### src/rtl/nn_layer_sequencer.sv
// Time-multiplexed 4x4 perceptron layer: byte-serial parameter loader plus a
// shared signed MAC sequenced over 6 cycles per neuron.
module nn_layer_sequencer #(
  parameter int DATA_W    = 8,
  parameter int N_NEURONS = 4,
  parameter int N_INPUTS  = 4,
  parameter int ACC_W     = 20
) (
  input  logic                          clk,
  input  logic                          reset,
  input  logic                          load_valid,
  input  logic [DATA_W-1:0]             load_data,
  output logic                          load_ready,
  input  logic                          start,
  input  logic [N_INPUTS*DATA_W-1:0]    x_flat,
  output logic                          busy,
  output logic                          done,
  output logic                          out_valid,
  output logic [N_NEURONS*DATA_W-1:0]   out_flat,
  output logic                          params_loaded
);

  localparam int N_BYTES = N_NEURONS * (N_INPUTS + 1);

  typedef enum logic {IDLE = 1'b0, RUN = 1'b1} state_t;

  state_t                   state_q, state_d;
  logic [4:0]               cnt;
  logic [DATA_W-1:0]        param_mem [0:N_BYTES-1];
  logic [N_INPUTS*DATA_W-1:0] x_q;
  logic signed [ACC_W-1:0]  acc;
  logic [1:0]               neuron;
  logic [2:0]               step;

  logic                     beat, start_ok, last_write;
  logic [1:0]               mac_i;
  logic [4:0]               base, w_addr, b_addr;
  logic [DATA_W-1:0]        w_sel, b_sel, x_sel;
  logic signed [15:0]       prod;
  logic [DATA_W-1:0]        act;

  // Step 1..4 maps onto MAC input 0..3 through 2-bit wraparound (4 -> 3).
  assign mac_i  = step[1:0] - 2'd1;
  assign base   = {1'b0, neuron, 2'b00} + {3'b000, neuron};
  assign w_addr = base + {3'b000, mac_i};
  assign b_addr = base + 5'd4;
  assign w_sel  = param_mem[w_addr];
  assign b_sel  = param_mem[b_addr];
  assign x_sel  = x_q[{mac_i, 3'b000} +: 8];
  assign prod   = $signed(w_sel) * $signed(x_sel);

  always_comb begin
    act = acc[7:0];
    if (acc <= 0)
      act = 8'd0;
    else if (acc >= 127)
      act = 8'd127;
  end

  assign load_ready = (state_q == IDLE);
  assign busy       = (state_q == RUN);

  always_comb begin
    state_d    = state_q;
    beat       = 1'b0;
    start_ok   = 1'b0;
    last_write = 1'b0;
    case (state_q)
      IDLE: begin
        beat     = load_valid;
        start_ok = start && params_loaded && (cnt == 5'd0) && !load_valid;
        if (start_ok)
          state_d = RUN;
      end
      RUN: begin
        if (step == 3'(N_INPUTS + 1) && neuron == 2'(N_NEURONS - 1)) begin
          last_write = 1'b1;
          state_d    = IDLE;
        end
      end
      default: state_d = IDLE;
    endcase
  end

  always_ff @(posedge clk) begin
    if (reset) begin
      state_q       <= IDLE;
      cnt           <= 5'd0;
      params_loaded <= 1'b0;
      x_q           <= '0;
      acc           <= '0;
      neuron        <= 2'd0;
      step          <= 3'd0;
      done          <= 1'b0;
      out_valid     <= 1'b0;
      out_flat      <= '0;
      for (int k = 0; k < N_BYTES; k++)
        param_mem[k] <= '0;
    end else begin
      state_q <= state_d;
      done    <= last_write;

      if (beat) begin
        param_mem[cnt] <= load_data;
        if (cnt == 5'(N_BYTES - 1)) begin
          cnt           <= 5'd0;
          params_loaded <= 1'b1;
        end else begin
          cnt <= cnt + 5'd1;
        end
      end

      if (start_ok) begin
        x_q       <= x_flat;
        out_valid <= 1'b0;
        neuron    <= 2'd0;
        step      <= 3'd0;
      end

      if (state_q == RUN) begin
        if (step == 3'd0) begin
          acc  <= {{(ACC_W-8){b_sel[7]}}, b_sel};
          step <= step + 3'd1;
        end else if (step <= 3'(N_INPUTS)) begin
          acc  <= acc + {{(ACC_W-16){prod[15]}}, prod};
          step <= step + 3'd1;
        end else begin
          out_flat[{neuron, 3'b000} +: 8] <= act;
          step <= 3'd0;
          if (last_write)
            out_valid <= 1'b1;
          else
            neuron <= neuron + 2'd1;
        end
      end
    end
  end

endmodule

### config.mk
export PLATFORM = ihp-sg13g2
export DESIGN_NAME = nn_layer_sequencer
export DESIGN_NICKNAME = d
export VERILOG_FILES = /design/src/rtl/nn_layer_sequencer.sv
export SDC_FILE = /design/constraint.sdc
export NUM_CORES = 1
export LEC_CHECK = 0
export ABC_CLOCK_PERIOD_IN_PS = 6690
export BUFFER_PORTS_ARGS = -buffer_cell sg13g2_buf_2
export CAP_MARGIN = 10
export CORE_MARGIN = 24
export CORE_UTILIZATION = 55
export CTS_BUF_LIST = sg13g2_buf_16
export DETAILED_ROUTE_END_ITERATION = 16
export GPL_ROUTABILITY_DRIVEN = 0
export PLACE_DENSITY_LB_ADDON = 0.2
export SLEW_MARGIN = 20
export SYNTH_ARGS = -nofsm -noshare
export SYNTH_HDL_FRONTEND = slang
export SYNTH_SLANG_ARGS = --single-unit
### constraint.sdc
create_clock -name clk -period 6.69 [get_ports clk]
set_input_delay 1.0035 -clock clk [delete_from_list [all_inputs] [get_ports clk]]
set_output_delay 1.0035 -clock clk [all_outputs]
set_load 0.01 [all_outputs]
## Yosys cells after proc, flatten, opt, wreduce, memory -nomap -nowiden

Memory sizes are Yosys's and may differ from the RTL's.
Index checks and enable logic that the tools add are counted.

| word-level totals | value |
|---|---|
| memories kept | 1 |
| bits in writable memories | 160 |
| output and inout bits | 37 |
| logic and storage cells | 81 |
| bits in registers | 98 |
| input bits | 44 |

| operators by class | value |
|---|---|
| bitwise gates (word level) | 3 |
| reductions and logical operators | 13 |
| multipliers | 1 |
| equality and inequality tests | 3 |
| mux-type cells | 35 |
| $add $sub $neg | 9 |
| magnitude comparators | 3 |
| shift-type cells | 3 |

Memories:

| name | words | bits a word | rd ports | clocked after Yosys merged registers in | wr ports | line | RTL |
|---|---|---|---|---|---|---|---|
| param_mem | 20 | 8 | 2 | 0 | 20 | 29 | `logic [DATA_W-1:0] param_mem [0:N_BYTES-1];` |

Operator list:

| kind | number |
|---|---|
| $mux 20 | 2 |
| $bwmux 32 | 1 |
| $shift 8x7->32 const A | 1 |
| $shiftx 32x6->8 | 1 |
| $shiftx 8x7->32 | 1 |
| $mux 8 | 3 |
| $add 20x20->20 | 1 |
| $ge 20x8->1 const B | 1 |
| $le 20x1->1 const B | 1 |
| $mux 1 | 17 |
| $mul 8x8->16 | 1 |
| $mux 3 | 4 |
| $mux 2 | 5 |
| $mux 5 | 2 |
| $reduce_or 8->1 | 1 |
| $neg 5->7 | 1 |
| $add 4x2->5 | 1 |
| $add 5x1->5 const B | 1 |
| $add 5x2->5 | 1 |
| $add 5x3->5 const B | 1 |
| $eq 5x5->1 const B | 1 |
| $logic_not 5->1 | 1 |
| $logic_and 1x1->1 | 4 |
| $reduce_and 2->1 | 2 |
| other kinds (12) | 15 |

## Logic depth before layout (Yosys ltp)

Gate-level depths: netlist (run 1).

| logic depth | value |
|---|---|
| depth after elaboration | 9 |
| gate-level depth with buffers | 38 |
| gate-level depth less buffers | 25 |

## Least setup slack after synthesis (run 1)

No wires, ideal clock.

| timing path | value |
|---|---|
| kind | reg-to-reg |
| start | register step[1] |
| end | register acc[19] |
| slack | 2,543 ps |
| library setup time | 127 ps |
| buffers on the path | 10 |
| required time | 6,563 ps |
| cell stages (with the launch flop) | 36 |
| period minus slack after synthesis | 4,147 ps |
| arrival time | 4,020 ps |
| path through | dfrbpq_1 > buf_8 > and2_1 > buf_4 > a22oi_1 > buf_1 > buf_4 > nor2_1 > or3_1 > buf_1 > and3_1 > buf_2 > nor4_1 > and2_1 > buf_1 > xnor2_1 > xnor2_1 > mux2_1 > and2_1 > a221oi_1 > buf_2 > xnor2_1 > nor3_1 > a221oi_1 > o21ai_1 > buf_4 > a21o_1 > and3_2 > buf_4 > o21ai_1 > a221oi_1 > and4_1 > nor3_1 > o21ai_1 > mux2_1 > a21oi_1 |

| between the ends | value |
|---|---|
| longest elaborated chain between the ends | 7 |
| elaborated cells between the ends (all ways) | 12 |
| those cells by class | add/sub: 3; mul: 1; order compare: 1; shift: 1; mux: 2; reduce/logical: 3; memory: 1 |

RTL lines:

| element | line | RTL |
|---|---|---|
| start: declaration | 33 | `logic [2:0] step;` |
| start signal: assignment | 123 | `step <= step + 3'd1;` |
| start signal: assignment | 126 | `step <= step + 3'd1;` |
| $sub 2x1->2 | 43 | `assign mac_i = step[1:0] - 2'd1;` |
| $add 5x2->5 | 45 | `assign w_addr = base + {3'b000, mac_i};` |
| $mem_v2 20x8 | - |  |
| $mul 8x8->16 | 50 | `assign prod = $signed(w_sel) * $signed(x_sel);` |
| $add 20x20->20 | 125 | `acc <= acc + {{(ACC_W-16){prod[15]}}, prod};` |
| $mux 20 | 124 | `end else if (step <= 3'(N_INPUTS)) begin` |
| $mux 20 | 121 | `if (step == 3'd0) begin` |
| end signal: assignment | 122 | `acc <= {{(ACC_W-8){b_sel[7]}}, b_sel};` |
| end signal: assignment | 125 |  |
| end: declaration | 31 | `logic signed [ACC_W-1:0] acc;` |

Several ways; a longest one is shown, not always the timed one. The select of a mux whose other input is x is not followed.
A chain may end at the register's enable or synchronous reset.

## Worst setup path in the final report (run 1)

| timing path | value |
|---|---|
| start | register step[0] |
| end | register acc[19] |

The elaborated chain is that of the path after synthesis.

==> results of run 1 <==
[how the worst min path moves through the flow]
stage	startpoint	end	depth (start not counted)
global placement	param_mem[0][6]	param_mem[0][6]	2
CTS	param_mem[0][3]	param_mem[0][3]	2
global route	param_mem[0][6]	param_mem[0][6]	2
floorplan	param_mem[15][0]	param_mem[15][0]	2
finish	param_mem[0][3]	param_mem[0][3]	2
detailed placement	param_mem[0][3]	param_mem[0][3]	2
[logic make-up after synthesis]
logic type | synth area share
simple gates | 0.248
compound gates | 0.166
buf+inv | 0.0891
flops | 0.365
mux | 0.0851
xor+xnor | 0.0464
other cells | 0.000400
[where the power goes]
| group | switching, mW | internal [mW] | total, mW |
|---|---|---|---|
| combinational | 0.0646 | 0.0192 | 0.0841 |
| clock | 0.526 | 1.07 | 1.59 |
| sequential | 0.00433 | 2.20 | 2.20 |
[final cells by class]
cell class | instances | area share
clock inverter | 1 | 0.000183
timing repair buffer | 259 | 0.0510
clock buffer | 49 | 0.0562
sequential | 270 | 0.334
inverter | 59 | 0.00825
multi-input combinational | 1902 | 0.500
tie | 274 | 0.0503
[sequential cells by signal, indices dropped and copies added (netlist names)]
signal	count
params_loaded	1
neuron	2
busy	1
step	3
param_mem	176
done	1
out_flat	28
out_valid	1
cnt	5
acc	20
x_q	32
[cells in the final DEF, fill, tap and decap left out, types with 37 or more instances in the layout]
cell	n
nand2_1	336
dfrbpq_1	270
tiehi	270
o21ai_1	205
a21oi_1	186
buf_1	183
nor2_1	162
mux2_1	149
nor2b_1	131
nand3_1	96
xnor2_1	81
buf_2	76
a221oi_1	72
a21o_1	60
nand2b_1	59
nor3_1	59
a22oi_1	58
inv_1	56
buf_16	49
and2_1	47
or2_1	37
[metal layers]
layer   part of all wire  global-route usage
Metal4             0.071             0.00810
Metal5            0.0015                   0
Metal3              0.42               0.174
Metal2              0.51               0.288
[per-stage QoR]
stage | std cells | instance area (sq um) | total power [mW] | utilization | hold WS [ps]
after detailed placement | 2764 | 37300 | 2.30 | 0.575 | 288
after global placement | 2764 | 37300 | 2.30 | 0.575 | 282
after global routing | 2814 | 39600 | 3.95 | 0.610 | 306
after CTS | 2814 | 39600 | 3.87 | 0.610 | 295
after floorplan | 2824 | 38200 | 2.27 | - | 270
final | 2814 | 39600 | 3.88 | 0.610 | 293
[synth_stat cells, types with 12 or more instances]
library cell	number	area [sq um]
nor3_1	59	535
nand3b_1	23	292
nand2_1	336	2440
buf_4	37	537
a22oi_1	58	629
and2_1	47	426
nor2b_1	131	1190
xnor2_1	81	1180
dfrbpq_1	270	13200
a21oi_1	186	1690
inv_1	56	305
mux2_1	149	2700
and3_1	15	191
nand3_1	96	871
nand2b_1	59	535
or3_1	20	254
nor4_1	14	152
or2_1	37	336
o21ai_1	205	1860
a221oi_1	72	1050
buf_1	214	1550
nor2_1	162	1180
a21o_1	60	762
buf_2	56	508
xor2_1	35	508
nand4_1	12	131
[worst max-delay path, cell delays in order, from the launching register on]
cell and delay, ps:
dfrbpq_1 290, buf_1 230, nor2b_1 190, a22oi_1 370, buf_1 250, or2_1 110, nand3_1 270, a221oi_1 470
xor2_1 260, nor3_2 100, nor4_2 360, nand3_1 180, nand2_1 110, xnor2_1 120, a221oi_1 360, xnor2_1 200
nor3_1 170, a221oi_1 100, o21ai_1 190, a21oi_1 110, a221oi_1 270, o21ai_1 180, a221oi_1 270, and4_1 200
nor3_1 70, o21ai_1 130, mux2_1 190, a21oi_1 60
==> flow_summary.json, run 1 <==
{
  "status": "finished clean",
  "die_w_um": 305,
  "required_ps": 6830,
  "track_usage": 0.114,
  "ys_warn_count": 1,
  "setup_viol": 0,
  "cts_sinks": 270,
  "grt_max_degree": 9,
  "reg2reg_slack_ps": 730,
  "fill_cells": 3422,
  "leakagePower_nw": 1780,
  "drt_iter0_drc": 1152,
  "fanout_violations": 0,
  "area_delta_synth_final_pct": 9.15,
  "hold_violations": 0,
  "root_buffer": "buf_16",
  "ios": 81,
  "ys_types": 41,
  "antenna_found_initial": 0,
  "finClkSkew_ps": 7.60,
  "cts_setup_buffers": 0,
  "synth-seq-cells": 270,
  "clk_pin_slew_ps": 30,
  "first_global_vias": 17900,
  "vias_per_cell": 6.58,
  "multiInputGateArea_sq_um": 19800,
  "cts_resized": 0,
  "synth.avg_cell_area_sq_um": 14.2,
  "worstSetupStartpoint": "step[0]",
  "startpoint_type": "register",
  "final_max_slew_viol_count": 0,
  "pre_cts_ws_ps": 899,
  "crit_fanout": 8,
  "clock_latency_ps": 270,
  "cp_data_arrival_time_ps": 6100,
  "worstMarginPinSlew_ps": 896,
  "htree_levels": 3,
  "ir_drop_mv": 2.44,
  "r2r_start": "step[0]",
  "start_util": 0.558,
  "nNetsFinal": 2853,
  "layout_setup_ws_ps": 732,
  "fin_setup_tns_ps": 0,
  "r2r-end": "acc[19]",
  "num_rows": 67,
  "vias": 18500,
  "postCtsHoldBufs": 0,
  "fmax_mhz": 168,
  "critPathKind": "register to register",
  "insertedDiodeCount": 0,
  "final-seq-area_sq_um": 13200,
  "grt_pass1_wl_um": 126000,
  "powerDensity_nw_per_um2": 98.1,
  "grt_remaining_overflow": 0,
  "chipHeight_um": 305,
  "wl_metal3_um": 35400,
  "post-dp-hpwl_um": 67300,
  "rr_worst_depth": 27,
  "die_area_sq_um": 92900,
  "post_drt_wl_per_cell_um": 29.8,
  "drt-pass1-iter-count": 5,
  "max_slew_margin": 0.643,
  "final_antenna_net_count": 0,
  "taps": 0,
  "rsz0062_at_grt": "no",
  "max_cap_violations": 0,
  "tritoncts": "built",
  "cts_buffers": 43,
  "synth_ff_type": "dfrbpq_1",
  "io_buffers": 76,
  "hold_path_class": "register to register",
  "syn_area_sq_um": 36300,
  "wl_metal2_um": 42300,
  "end_kind": "register",
  "synth-seq-area-share": 0.365,
  "drive_gt1_frac": 0.0537,
  "post-route-drc-count": 0,
  "core-area_sq_um": 64900,
  "metal4_length_um": 5990,
  "min_period_ps": 5960,
  "min_period_over_period": 0.891,
  "wirelength_um": 83800,
  "cp-endpoint": "acc[19]",
  "synth_cells": 2552,
  "cts.path.max_buffers": 3
}
Power figures use the tool's default switching activity.
==> run 2, diff against run 1 <==
- CTS_BUF_LIST: sg13g2_buf_16 -> sg13g2_buf_4
==> run 2 against run 1 <==
  * Hold slack better by 5.3 ps
  * Combinational power down 0.5%
  * Clock skew increased by 20 ps
  * Via count increased by 0.67%
  * Sequential share of layout area increased by 1.1 points
  * Core utilization fell by 1.9 points
  * Global-route usage about the same
  * Power fell by 22%
  * Fmax fell by 0.71%
  * Non-clock buffer count stayed put
  * Critical path type unchanged
==> flow_summary.json, run 2 (synthesized netlist as in run 1, its figures left out) <==
{
  "p_sw_uw": 491,
  "root_buffer": "buf_4",
  "post-route-drc-count": 0,
  "area_delta_synth_final_pct": 5.79,
  "final_common_cell": "nand2_1",
  "p_total_mw": 3.03,
  "wl_metal3_um": 35300,
  "die_area_sq_um": 92900,
  "leakagePower_nw": 1800,
  "clock_latency_ps": 430,
  "regMostFlops": "param_mem",
  "vias_per_cell": 6.55,
  "top_regs": "param_mem (176), x_q (32), out_flat (28)",
  "start_util": 0.558,
  "final_max_slew_viol_count": 0,
  "wl_metal2_um": 42400,
  "min_period_over_period": 0.897,
  "post-dp-hpwl_um": 67300,
  "worstMarginPinSlew_ps": 903,
  "wirelength_um": 83500,
  "cts_resized": 0,
  "htree_levels": 3,
  "fanout_violations": 0,
  "stdcell_area_sq_um": 38400,
  "ir_drop_mv": 1.78,
  "grt_max_degree": 9,
  "clk_pin_slew_ps": 50,
  "drt_iter0_drc": 1212,
  "track_usage": 0.114,
  "chipHeight_um": 305,
  "finClkSkew_ps": 27.7,
  "final_antenna_net_count": 0,
  "core-area_sq_um": 64900,
  "critPathKind": "register to register",
  "drive_gt1_frac": 0.0593,
  "nNetsFinal": 2867,
  "first_global_vias": 17900,
  "fin_setup_tns_ps": 0,
  "insertedDiodeCount": 0,
  "powerDensity_nw_per_um2": 79.0,
  "startpoint_type": "register",
  "grt_pass1_wl_um": 126000,
  "max_slew_margin": 0.640,
  "hold_violations": 0,
  "min_period_ps": 6000,
  "final_cell_mix": "nand2_1 (336), dfrbpq_1 (270), tiehi (270), o21ai_1 (205), a21oi_1 (186)",
  "status": "finished clean",
  "num_rows": 67,
  "drt-pass1-iter-count": 5,
  "cts_buffers": 57,
  "postCtsHoldBufs": 0,
  "end_kind": "register",
  "ios": 81,
  "vias": 18700,
  "cts_setup_buffers": 0,
  "metal4_length_um": 5600,
  "p_sw_frac": 0.162,
  "hold_path_class": "register to register",
  "post_drt_wl_per_cell_um": 29.3,
  "fin_util": 0.591,
  "cts.path.max_buffers": 3,
  "pwr-share-seq": 0.723,
  "cp_data_arrival_time_ps": 6300,
  "clockPowerShare": 0.249,
  "taps": 0,
  "die_w_um": 305,
  "p_comb_frac": 0.028,
  "crit_fanout": 8,
  "fmax_mhz": 167,
  "p_int_mw": 2.54,
  "setup_viol": 0,
  "largest_reg_flops": 176,
  "antenna_found_initial": 0,
  "io_buffers": 76,
  "tritoncts": "built",
  "cts_sinks": 270,
  "routed.top_layer": "Metal5",
  "max_cap_violations": 0,
  "rsz0062_at_grt": "no",
  "required_ps": 6990,
  "grt_remaining_overflow": 0,
  "place_area_sq_um": 37300
}
-- run 2: through the flow --
step	hold WS, ps	std cells	worst slack [ps]
after floorplan	270	2824	2540
after global placement	282	2764	1050
after detailed placement	288	2764	899
after CTS	301	2849	843
after global routing	313	2849	292
final	298	2849	690
-- run 2: power groups by stage --
stage | combinational (mW) | sequential, mW | clock, mW
6_report | 0.0837 | 2.19 | 0.754
5_1_grt | 0.0932 | 2.19 | 0.816
4_1_cts | 0.0802 | 2.19 | 0.746
3_5_place_dp | 0.0800 | 2.22 | 0
3_3_place_gp | 0.0788 | 2.22 | 0
2_1_floorplan | 0.0527 | 2.22 | 0
-- run 2: per-layer routing --
layer | track usage | vias up
Metal1 | - | 9172
Metal2 | 0.289 | 8670
Metal3 | 0.173 | 793
Metal4 | 0.00522 | 15
Metal5 | 0.000551 | -
-- run 2: critical path, stage by stage (launching register included) --
cell and delay [ps]:
dfrbpq_1 310, buf_1 230, nor2b_1 200, a22oi_1 380, buf_1 260, or2_1 110, nand3_1 270, a221oi_1 460
xor2_1 250, nor3_2 90, nor4_2 370, nand3_1 180, nand2_1 110, xnor2_1 120, a221oi_1 360, xnor2_1 200
nor3_1 170, a221oi_1 100, o21ai_1 190, a21oi_1 110, a221oi_1 270, o21ai_1 180, a221oi_1 270, and4_1 210
nor3_1 80, o21ai_1 140, mux2_1 190, a21oi_1 60
-- run 2: area by class of cell --
class	instances	area [sq um]
clock buffer	57	827
clock inverter	28	183
fill	3569	26600
inverter	59	327
multi-input combinational	1902	19800
sequential	270	13200
tie	274	1990
timing repair buffer	259	2020
-- run 2: worst paths after layout --
path / start / endpoint / slack (ps) / depth (start not counted)
setup reg to reg: step[0] / acc[19] / 690 / 27
hold / removal: param_mem[0][3] / param_mem[0][3] / 300 / 2
hold reg to reg: param_mem[0][3] / param_mem[0][3] / 300 / 2
setup / recovery: step[0] / acc[19] / 690 / 27
==> run 3, diff against run 2 <==
- GPL_TIMING_DRIVEN: not set -> 0
==> run 3 against run 2 <==
  * Via count is 9.6% higher
  * Count of clock-buffer cells in the layout is the same
  * Worst setup slack lost 250 ps
  * Critical path depth grew 13
  * Clock power down 1%
  * Sequential cell count did not move
  * First-iteration DRC count rose by 44%
  * Die area unchanged
  * Combinational power up 19%
  * Design area grew 6.3%
  * Cell count grew 9.0%
  * Largest power group unchanged
  * Highest routed layer unchanged
==> flow_summary.json, run 3 (synthesized netlist as in run 1, its figures left out) <==
{
  "cts_sinks": 270,
  "status": "finished clean",
  "critPathKind": "register to register",
  "leakagePower_nw": 1670,
  "end_kind": "register",
  "regMostFlops": "param_mem",
  "tritoncts": "built",
  "reg2reg_slack_ps": 440,
  "critical-path-top-delay-family": "buffers and inverters",
  "taps": 0,
  "wl_metal2_um": 46400,
  "max_cap_violations": 0,
  "cp_common_cell": "buf_1",
  "start_util": 0.558,
  "hold_violations": 0,
  "vias": 20400,
  "final_cell_mix": "buf_1 (347), nand2_1 (336), dfrbpq_1 (270), tiehi (270), o21ai_1 (205)",
  "chipHeight_um": 305,
  "layout_setup_ws_ps": 442,
  "die_w_um": 305,
  "ir_drop_mv": 3.24,
  "required_ps": 6970,
  "finClkSkew_ps": 27.9,
  "drt-pass1-iter-count": 6,
  "drt_iter0_drc": 1746,
  "post_drt_wl_per_cell_um": 32.2,
  "drive_gt1_frac": 0.0838,
  "fanout_violations": 0,
  "clk_pin_slew_ps": 50,
  "htree_levels": 3,
  "wl_metal3_um": 41500,
  "worstMarginPinSlew_ps": 488,
  "max_slew_margin": 0.805,
  "grt_pass1_wl_um": 146000,
  "die_area_sq_um": 92900,
  "hold_path_class": "register to register",
  "final_antenna_net_count": 0,
  "powerDensity_nw_per_um2": 74.5,
  "clock_latency_ps": 430,
  "cts_buffers": 57,
  "final_max_slew_viol_count": 0,
  "setup_viol": 0,
  "grt_max_degree": 9,
  "final_common_cell": "buf_1",
  "first_global_vias": 19200,
  "top_regs": "param_mem (176), x_q (32), out_flat (28)",
  "crit_buf_inv": 16,
  "insertedDiodeCount": 0,
  "min_period_over_period": 0.934,
  "post-route-drc-count": 0,
  "largest_reg_flops": 176,
  "cp_data_arrival_time_ps": 6530,
  "post-dp-hpwl_um": 81800,
  "io_buffers": 67,
  "fin_setup_tns_ps": 0,
  "area_delta_synth_final_pct": 12.5,
  "cpPeakStageDelay_ps": 270,
  "routed.top_layer": "Metal5",
  "pre_cts_ws_ps": 395,
  "ios": 81,
  "metal4_length_um": 11600,
  "core-area_sq_um": 64900,
  "nNetsFinal": 3130,
  "num_rows": 67,
  "rsz0062_at_grt": "no",
  "fmax_mhz": 160,
  "startpoint_type": "register",
  "min_period_ps": 6250,
  "wirelength_um": 100000,
  "crit_slowest_cell": "a221oi_1",
  "antenna_found_initial": 0,
  "grt_remaining_overflow": 0,
  "cts.path.max_buffers": 3,
  "track_usage": 0.137,
  "root_buffer": "buf_4",
  "postCtsHoldBufs": 0,
  "crit_fanout": 8,
  "vias_per_cell": 6.59
}
## run 3: metal layers
metal   global-route usage  vias to the layer above
Metal1                   -                     9715
Metal5             0.00125                        -
Metal2               0.335                     9423
Metal3               0.205                     1250
Metal4              0.0221                       59
## run 3: power breakdown
group / internal [mW] / switching (mW)
sequential: 2.19 / 0.00431
combinational: 0.0228 / 0.0768
clock: 0.323 / 0.419
## run 3: cell type report
cell class | count | area (sq um)
multi-input cells | 1902 | 19800
tie cells | 274 | 1990
inverters | 59 | 327
fillers | 3506 | 24100
flip-flops and latches | 270 | 13200
plain buffers | 319 | 2900
repair buffers | 203 | 1600
clock buffers | 57 | 827
clock inverters | 20 | 118
## run 3: path summary, 6_finish.rpt
| kind | cells after the start | endpoint | start |
|---|---|---|---|
| hold / removal | 2 | param_mem[13][4] | param_mem[13][4] |
| hold reg to reg | 2 | param_mem[13][4] | param_mem[13][4] |
| setup / recovery | 40 | acc[19] | neuron[0] |
| setup reg to reg | 40 | acc[19] | neuron[0] |
## run 3: repair_timing
| action | in CTS | in global routing |
|---|---|---|
| setup endpoints to repair | 0 | 6 |
| resized for setup | 0 | 3 |
| setup buffers | 0 | 1 |
## run 3: worst reg2reg max path, delay by kind of cell (launching register included)
| family | cells | stage delay (ps) |
|---|---|---|
| xor gates and xnor gates | 3 | 550 |
| buffers and inverters | 16 | 2530 |
| AOI/OAI and AO/OA | 12 | 1720 |
| and+or+nand+nor | 8 | 930 |
| muxes | 1 | 190 |
| DFF | 1 | 210 |
## run 3: through the flow
| stage | cell area (sq um) | util | hold WS [ps] | power, mW | std cells |
|---|---|---|---|---|---|
| 6_report | 40800 | 0.628 | 299 | 3.04 | 3104 |
| 5_1_grt | 40800 | 0.628 | 310 | 3.10 | 3104 |
| 4_1_cts | 40800 | 0.628 | 300 | 3.02 | 3103 |
| 3_5_place_dp | 39800 | 0.613 | 286 | 2.32 | 3026 |
| 3_3_place_gp | 38800 | 0.598 | 281 | 2.31 | 2891 |
| 2_1_floorplan | 38200 | - | 270 | 2.27 | 2824 |
